## config.mk

```make
export PLATFORM = asap7
export DESIGN_NAME = fifo_read_sched
export DESIGN_NICKNAME = d
export VERILOG_FILES = /design/src/rtl/fifo_read_sched.sv
export SDC_FILE = /design/constraint.sdc
export NUM_CORES = 1
export LEC_CHECK = 0
export BUFFER_PORTS_ARGS = -buffer_cell BUFx4_ASAP7_75t_R
export CAP_MARGIN = 20
export CORE_UTILIZATION = 26
export CORNER = BC
export CTS_BUF_LIST = BUFx4_ASAP7_75t_R BUFx8_ASAP7_75t_R
export DETAILED_ROUTE_END_ITERATION = 8
export GPL_ROUTABILITY_DRIVEN = 1
export PLACE_DENSITY = 0.5
export SKIP_CTS_REPAIR_TIMING = 1
export SLEW_MARGIN = 15
export SYNTH_ARGS = -nofsm -noshare
export SYNTH_HDL_FRONTEND = slang
export SYNTH_SLANG_ARGS = --single-unit
```

## constraint.sdc

```tcl
# times in ps, capacitances in fF
create_clock -name clk_out -period 460 [get_ports clk_out]
set_clock_uncertainty 15 [all_clocks]
set_input_delay 92 -clock clk_out [delete_from_list [all_inputs] [get_ports clk_out]]
set_output_delay 92 -clock clk_out [all_outputs]
set_load 1 [all_outputs]
```

## src/rtl/fifo_read_sched.sv

```systemverilog
// Read-side scheduler for the frame FIFO: pops one word, launches it to the
// serial output stage, waits for serialisation plus an idle gap, then repeats.
module fifo_read_sched #(
    parameter int FIFO_LAT = 1,
    parameter int GAP_CYC  = 2,
    parameter int TIMEOUT  = 1024,
    parameter int CNT_W    = 16
) (
    input  logic             clk_out,
    input  logic             rst,
    input  logic             ctrl_enable,
    input  logic             fifo_empty,
    output logic             fifo_r_enable,
    input  logic [7:0]       vld_ch,
    input  logic [15:0]      data_count,
    input  logic             out_busy,
    output logic             frame_start,
    output logic             frame_done,
    output logic [CNT_W-1:0] frames_sent,
    output logic [CNT_W-1:0] frames_dropped,
    output logic             timeout_err,
    input  logic             err_clr,
    output logic [2:0]       sched_state
);

    typedef enum logic [2:0] {
        S_IDLE   = 3'd0,
        S_READ   = 3'd1,
        S_WAIT   = 3'd2,
        S_LAUNCH = 3'd3,
        S_BUSY   = 3'd4,
        S_GAP    = 3'd5
    } state_t;

    localparam int              WD_W     = $clog2(TIMEOUT);
    localparam logic [WD_W-1:0] WD_LAST  = WD_W'(TIMEOUT - 1);
    localparam logic [1:0]      LAT_LOAD = 2'(FIFO_LAT - 1);
    localparam logic [7:0]      GAP_LOAD = 8'((GAP_CYC == 0) ? 0 : GAP_CYC - 1);
    localparam state_t          POST     = (GAP_CYC == 0) ? S_IDLE : S_GAP;

    state_t            state_q, state_d;
    logic [1:0]        lat_q, lat_d;
    logic [7:0]        gap_q, gap_d;
    logic [WD_W-1:0]   wd_q, wd_d;
    logic              seen_q, seen_d;
    logic [CNT_W-1:0]  sent_q, sent_d;
    logic [CNT_W-1:0]  drop_q, drop_d;
    logic              err_q, err_d;
    logic              rd_q, rd_d;
    logic              start_q, start_d;
    logic              done_q, done_d;

    always_comb begin
        state_d = state_q;
        lat_d   = lat_q;
        gap_d   = gap_q;
        wd_d    = wd_q;
        seen_d  = seen_q;
        sent_d  = sent_q;
        drop_d  = drop_q;
        err_d   = err_q;
        start_d = 1'b0;
        done_d  = 1'b0;
        if (err_clr) err_d = 1'b0;

        case (state_q)
            S_IDLE: if (ctrl_enable && !fifo_empty) state_d = S_READ;
            S_READ: begin
                state_d = S_WAIT;
                lat_d   = LAT_LOAD;
            end
            S_WAIT: begin
                // FIFO word is valid on this last WAIT edge; deciding here lets
                // frame_start be a register that is high during LAUNCH itself.
                if (lat_q == 2'd0) begin
                    state_d = S_LAUNCH;
                    start_d = (|vld_ch) && (|data_count);
                end else begin
                    lat_d = lat_q - 2'd1;
                end
            end
            S_LAUNCH: begin
                if (start_q) begin
                    sent_d  = sent_q + 1'b1;
                    seen_d  = 1'b0;
                    wd_d    = '0;
                    state_d = S_BUSY;
                end else begin
                    drop_d  = drop_q + 1'b1;
                    gap_d   = GAP_LOAD;
                    state_d = POST;
                end
            end
            S_BUSY: begin
                seen_d = seen_q | out_busy;
                // Normal completion is tested first so it wins a tie with the watchdog.
                if (!out_busy && seen_q) begin
                    done_d  = 1'b1;
                    gap_d   = GAP_LOAD;
                    state_d = POST;
                end else if (wd_q == WD_LAST) begin
                    done_d  = 1'b1;
                    err_d   = 1'b1;
                    gap_d   = GAP_LOAD;
                    state_d = POST;
                end else begin
                    wd_d = wd_q + 1'b1;
                end
            end
            S_GAP: begin
                if (gap_q == 8'd0) state_d = S_IDLE;
                else               gap_d   = gap_q - 8'd1;
            end
            default: state_d = S_IDLE;
        endcase

        rd_d = (state_d == S_READ);
    end

    always_ff @(posedge clk_out) begin
        if (rst) begin
            state_q <= S_IDLE;
            lat_q   <= '0;
            gap_q   <= '0;
            wd_q    <= '0;
            seen_q  <= 1'b0;
            sent_q  <= '0;
            drop_q  <= '0;
            err_q   <= 1'b0;
            rd_q    <= 1'b0;
            start_q <= 1'b0;
            done_q  <= 1'b0;
        end else begin
            state_q <= state_d;
            lat_q   <= lat_d;
            gap_q   <= gap_d;
            wd_q    <= wd_d;
            seen_q  <= seen_d;
            sent_q  <= sent_d;
            drop_q  <= drop_d;
            err_q   <= err_d;
            rd_q    <= rd_d;
            start_q <= start_d;
            done_q  <= done_d;
        end
    end

    assign fifo_r_enable  = rd_q;
    assign frame_start    = start_q;
    assign frame_done     = done_q;
    assign frames_sent    = sent_q;
    assign frames_dropped = drop_q;
    assign timeout_err    = err_q;
    assign sched_state    = state_q;

endmodule
```

==> results of run 1 <==
## cells by family after synthesis
group	after synthesis
compound gates	56
flops	60
buf+inv	72
simple gates	154
xor+xnor	11
## stage by stage
step	hold WS [ps]	setup slack, ps
after CTS	22.4	184
after detailed placement	22.0	184
after global routing	23.7	176
after floorplan	19.7	209
after global placement	21.4	185
final	21.9	185
## per-layer routing
metal  wire length [um]  GRT usage (%)
M3                  386           8.83
M5                   58           2.41
M7                    0              0
M6                    0              0
M4                   65           2.59
M2                  400           11.6
## registers in the layout (all words and copies together) (netlist names)
| register | cells |
|---|---|
| fifo_r_enable | 1 |
| frame_done | 1 |
| frame_start | 1 |
| frames_dropped | 16 |
| frames_sent | 16 |
| gap_q | 8 |
| lat_q | 2 |
| sched_state | 3 |
| seen_q | 1 |
| timeout_err | 1 |
| wd_q | 10 |
## placed cells by master, fill, tap and decap left out, types with 2 or more instances in the layout
cell	instances
AOI211x1	2
OR5x1	7
NOR3x1	3
OR3x1	21
INVx2	4
OA21x2	5
OA211x2	5
NAND2x1	20
AND3x1	29
INVx1	53
AND2x2	14
AOI21x1	9
OR2x4	2
OR4x2	5
NOR2x1	17
AO32x1	7
AND4x1	3
XNOR2x2	9
AO21x1	13
DFFHQNx1	60
OAI21x1	12
BUFx4	79
OR2x2	9
OR4x1	19
## final cells by class
cell class | count | area share (%)
clock buffers | 12 | 2.41
clock inverters | 4 | 0.541
repair buffers | 69 | 13.0
flip-flops and latches | 60 | 32.4
well taps | 94 | 5.08
multi-input cells | 221 | 42.0
inverters | 55 | 4.51
## critical path, delay by kind of cell (launching register included)
| family | cells | cell delay [ps] |
|---|---|---|
| flops | 1 | 59 |
| buf+inv | 2 | 60 |
## final timing paths
path	end	slack [ps]	depth (start not counted)
setup / recovery	sched_state[2]	185	2
hold / removal	lat_q[1]$_SDFFE_PP0P_	22	1
hold reg to reg	lat_q[1]$_SDFFE_PP0P_	22	1
setup reg to reg	wd_q[5]$_SDFFE_PP0P_	204	5
## power by group through the flow
stage | clock network [mW] | registers, mW | logic (mW)
after detailed placement | 0 | 0.210 | 0.0382
after global routing | 0.157 | 0.203 | 0.0398
after global placement | 0 | 0.210 | 0.0379
after floorplan | 0 | 0.209 | 0.0273
after CTS | 0.150 | 0.203 | 0.0382
final | 0.146 | 0.203 | 0.0380
==> summary.md, run 1 <==
| Metric | Value |
|---|---|
| Run status | completed |
| Final Hold Vio Count | 0 |
| CP arrival | 168 ps |
| WL/cell | 1.77 um |
| Clock root buffer | BUFx4 |
| Reg area | 17.5 um^2 |
| Largest net degree at the start of global routing | 49 |
| Pwr Total | 0.387 mW |
| Row count | 47 |
| IO buf count | 68 |
| HP Class | register to register |
| Cell Chain, Critical Path | INVx2 > BUFx4 |
| Synth async-reset ratio | 0% |
| Die ar. | 226 um^2 |
| Simple-Gate Fraction of Synth Area | 33.1% |
| Worst ir drop on vdd | 1670 uV |
| Max_slew headroom | 70.7% |
| Post-route DRC | 0 |
| Min-delay src | lat_q[1]$_SDFFE_PP0P_ |
| Final ANT Viol Nets | 0 |
| Placement Cell Area | 52.4 um^2 |
| Main area contributors after synthesis | DFFHQNx1 40%, AND3x1 5.8%, INVx1 5.3% |
| Final Non-Filler Cells | 515 |
| Crit path from | sched_state[2]$_SDFF_PP0_ |
| Initial Utilization | 26.8% |
| Nets | 446 |
| Final total negative setup slack | 0 ps |
| Mapped Nets | 383 |
| Die X | 15.0 um |
| Gr usage total | 5.13% |
| Clock share of power | 37.7% |
| WS Path Type | register to primary output |
| Adder-Cell Fraction of Synth Area | 0% |
| TritonRoute pass-1 iters | 3 |
| Fmax achieved | 3630 MHz |
| Synth cell count leaders | 60 x DFFHQNx1, 53 x INVx1, 29 x AND3x1 |
| Sequential-to-total area share from yosys stat | 39.7% |
| CTS Buf Count | 9 |
| RSZ-0062 raised after global routing | false |
| Worst skew pair latency | 46 ps |
| Clock sinks | 60 |
| Measured slew at the worst slew-check pin | 93.6 ps |
| Share of cells above drive strength 1 | 33.5% |
| CORE AREA | 164 um^2 |
| Sequential power share | 52.5% |
| Post-layout util | 32.8% |
| Xor/xnor share of the synthesized area | 4.04% |
| H-Tree Depth | 3 |
| Syn Area/Cell | 0.125 um^2 |
| CTS tree | built |
| Placed Cells incl. Taps | 499 |
| Clock-pin transition on the worst setup and hold timing paths | 15 ps |
| IO Count | 69 |
| Yosys top cell area share | 39.7% |
| Leakage | 34.7 nW |
| Placer Congestion | 0.533 |
| Global-route wire length before repair | 1.48 mm |
| Syn-to-layout area delta | 22.4% |
| Syn Inst Count | 353 |
| Flops & latches, synth | 60 |
| Die Ht | 15.0 um |
| Compound-gate portion of the synthesized area | 14.2% |
| Routed WL | 910 um |
| CP required | 353 ps |
| Pint | 0.291 mW |
| Most numerous cell in the Yosys netlist | DFFHQNx1 |
| Critical Path Fanout Max | 15 |
| Distinct cell type count after synthesis | 36 |
| Max-Cap Viols | 0 |
| Total gr overflow | 0 |
| Synthesized area | 44.1 um^2 |
| Part of the cycle the worst path needs | 59.8% |
| Startpoint types | register |
| YS warnings | 1 |
| Routed vias/inst | 6.15 |
| Initial drt markers | 43 |
| Sw Pwr | 0.0962 mW |
| Setup crit end kind | primary output |
| Area of the multi-input gates | 22.7 um^2 |
| Vias after detailed routing | 3165 |
| Dpl hpwl | 668 um |
| Filler cells | 804 |
| Ant diodes | 0 |
| Top FF cell, synth | DFFHQNx1 |
| Clk buf depth | 2 |
| Vias in the first global route | 3114 |
| Final setup fails | 0 |
| Worst r2r src | sched_state[2]$_SDFF_PP0_ |
| Highest-delay cell along the critical path | DFFHQNx1 |
| Design area | 53.9 um^2 |
| Max Slew Vio Count | 0 |
| Largest family of logic cells by synthesized area | simple AND/OR/NAND/NOR gates |
| Pwr dens | 7170 mW/mm^2 |
| Post-layout min period | 275 ps |
| Largest stage delay on the critical path | 59 ps |
| Comb pwr share | 9.8% |
| Largest area contributor in the synthesized netlist | DFFHQNx1 |
| Sw Share | 24.8% |
(Power assumes the default switching activity.)
==> inputs of run 2 (changes only) <==
==> constraint.sdc (replaced) <==
# times in ps, capacitances in fF
create_clock -name clk_out -period 265 [get_ports clk_out]
set_clock_uncertainty 15 [all_clocks]
set_input_delay 53 -clock clk_out [delete_from_list [all_inputs] [get_ports clk_out]]
set_output_delay 53 -clock clk_out [all_outputs]
set_load 1 [all_outputs]
==> summary.md, run 2 (synthesized netlist as in run 1, its figures left out) <==
| Metric | Value |
|---|---|
| Die Ht | 15.0 um (unchanged) |
| Placed Cells incl. Taps | 510 (+2.2%) |
| Clock root buffer | BUFx4 |
| Clk buf depth | 2 (unchanged) |
| Global-route wire length before repair | 1.51 mm (+2.3%) |
| Max-Cap Viols | 0 (unchanged) |
| Total gr overflow | 0 (unchanged) |
| Leakage | 36.0 nW (+4.0%) |
| Routed vias/inst | 6.21 (+1.1%) |
| Nets | 457 (+2.5%) |
| R2R Setup Slk | 34 ps (-170 ps) |
| Vias after detailed routing | 3269 (+3.3%) |
| Startpoint types | register |
| Highest-count cells in the layout ignoring fill and taps | 79 x BUFx4, 60 x DFFHQNx1, 53 x INVx1 |
| Commonest non-fill, non-tap cell in the layout | BUFx4 |
| HP Class | input port to register |
| Clock sinks | 60 (unchanged) |
| Fmax achieved | 4330 MHz |
| Max Slew Vio Count | 0 (unchanged) |
| Die X | 15.0 um (unchanged) |
| Die ar. | 226 um^2 (unchanged) |
| Final total negative setup slack | 0 ps (unchanged) |
| Final ANT Viol Nets | 0 (unchanged) |
| Initial Utilization | 26.8% (unchanged) |
| Syn-to-layout area delta | 24.7% |
| Delay-heaviest family, CP | simple AND/OR/NAND/NOR gates |
| CP arrival | 249 ps (+81 ps) |
| GR Layer Usage M2 | 11.9% (+0.31 points) |
| CP Buf/Inv Count | 2 (unchanged) |
| Post-layout util | 33.4% (+0.62 points) |
| Ant diodes | 0 (unchanged) |
| Share of cells above drive strength 1 | 35.2% (+1.7 points) |
| Largest stage delay on the critical path | 44 ps (-14 ps) |
| GRT busiest layer | M2 |
| Measured slew at the worst slew-check pin | 98.0 ps (+4.42 ps) |
| Largest net degree at the start of global routing | 21 (-57%) |
| WS Path Type | register to register |
| Max_slew headroom | 69.4% (-1.4 points) |
| Placer Congestion | 0.534 (+0.15%) |
| Run status | completed |
| M3 GRT Util | 9.22% (+0.39 points) |
| CTS tree | built |
| IO buf count | 68 (unchanged) |
| Gr usage total | 5.16% (+0.033 points) |
| Part of the cycle the worst path needs | 87.1% |
| Pwr dens | 12300 mW/mm^2 (+72%) |
| Worst ir drop on vdd | 2610 uV (+57%) |
| Post-layout min period | 231 ps |
| Vias in the first global route | 3185 (+2.3%) |
| Cell Chain, Critical Path | BUFx3 > INVx1 > OR4x1 > AO22x1 > OR5x1 > AOI21x1 |
| Setup crit end kind | register |
| WL/cell | 1.75 um (-1.0%) |
| Post-route DRC | 0 (unchanged) |
| RSZ-0062 raised after global routing | false |
| CORE AREA | 164 um^2 (unchanged) |
| Routed WL | 920 um (+1.1%) |
| Initial drt markers | 92 (+110%) |
| Design area | 55.0 um^2 (+1.9%) |
| Clock-pin transition on the worst setup and hold timing paths | 15 ps (about the same) |
| CP required | 284 ps (-69 ps) |
| M4 Use GR | 2.17% (-0.42 points) |
| Dpl hpwl | 696 um (+4.2%) |
| Pre-CTS setup slack | 28.2 ps (-155 ps) |
| Final Non-Filler Cells | 526 (+2.1%) |
| TritonRoute pass-1 iters | 2 (-1) |
| Highest-delay cell along the critical path | DFFHQNx1 |
| H-Tree Depth | 3 (unchanged) |
| Placement Cell Area | 53.4 um^2 (+1.9%) |
| Row count | 47 (unchanged) |
| CTS Buf Count | 9 (unchanged) |
| Final WS setup | 34.3 ps (-151 ps) |
| Final Hold Vio Count | 0 (unchanged) |
| Worst skew pair latency | 46 ps (about the same) |
| Final setup fails | 0 (unchanged) |
| Pwr Total | 0.678 mW (+75%) |
| Critical Path Fanout Max | 9 (-6) |
| Worst hold slack | 13.6 ps (-8.33 ps) |
| IO Count | 69 (unchanged) |
-- run 2: cell types whose count changed in the layout (fill, tap and decap cells not counted) --
cell    delta
INVx4      +1
INVx3      +1
INVx5      -1
BUFx3     +10
BUFx6f     +1
INVx2      -1
-- run 2: path summary, 6_finish.rpt --
| check | depth (start not counted) | from | end |
|---|---|---|---|
| max | 6 | sched_state[0]$_SDFF_PP0_ | wd_q[5]$_SDFFE_PP0P_ |
| min | 3 | err_clr | timeout_err$_SDFF_PP0_ |
| max reg2reg | 6 | sched_state[0]$_SDFF_PP0_ | wd_q[5]$_SDFFE_PP0P_ |
| min reg2reg | 1 | lat_q[1]$_SDFFE_PP0P_ | lat_q[1]$_SDFFE_PP0P_ |
-- run 2: cell type report --
class,instances,area (um^2)
Clock inverter,4,0.292
Clock buffer,12,1.30
Multi-Input combinational cell,221,22.7
Timing Repair Buffer,80,8.05
Sequential cell,60,17.5
Tap cell,94,2.74
Inverter,55,2.43
Fill cell,789,109
-- run 2: routing by layer --
layer | wire, um | part of all wire [%]
M2 | 410 | 45
M4 | 55 | 6.0
M5 | 49 | 5.3
M7 | 0 | 0
M6 | 0 | 0
M3 | 404 | 44
-- run 2: worst register-to-register path, stage by stage (launching register included) --
cell and delay (ps):
DFFHQNx1 44, BUFx3 20, INVx1 13, OR4x1 37, AO22x1 41, OR5x1 40, AOI21x1 10
-- run 2: power breakdown --
| group | switching [mW] | leakage, nW | internal, mW |
|---|---|---|---|
| registers | 0.00320 | 9.90 | 0.346 |
| clock network | 0.132 | 1.19 | 0.123 |
| logic | 0.0336 | 24.9 | 0.0398 |
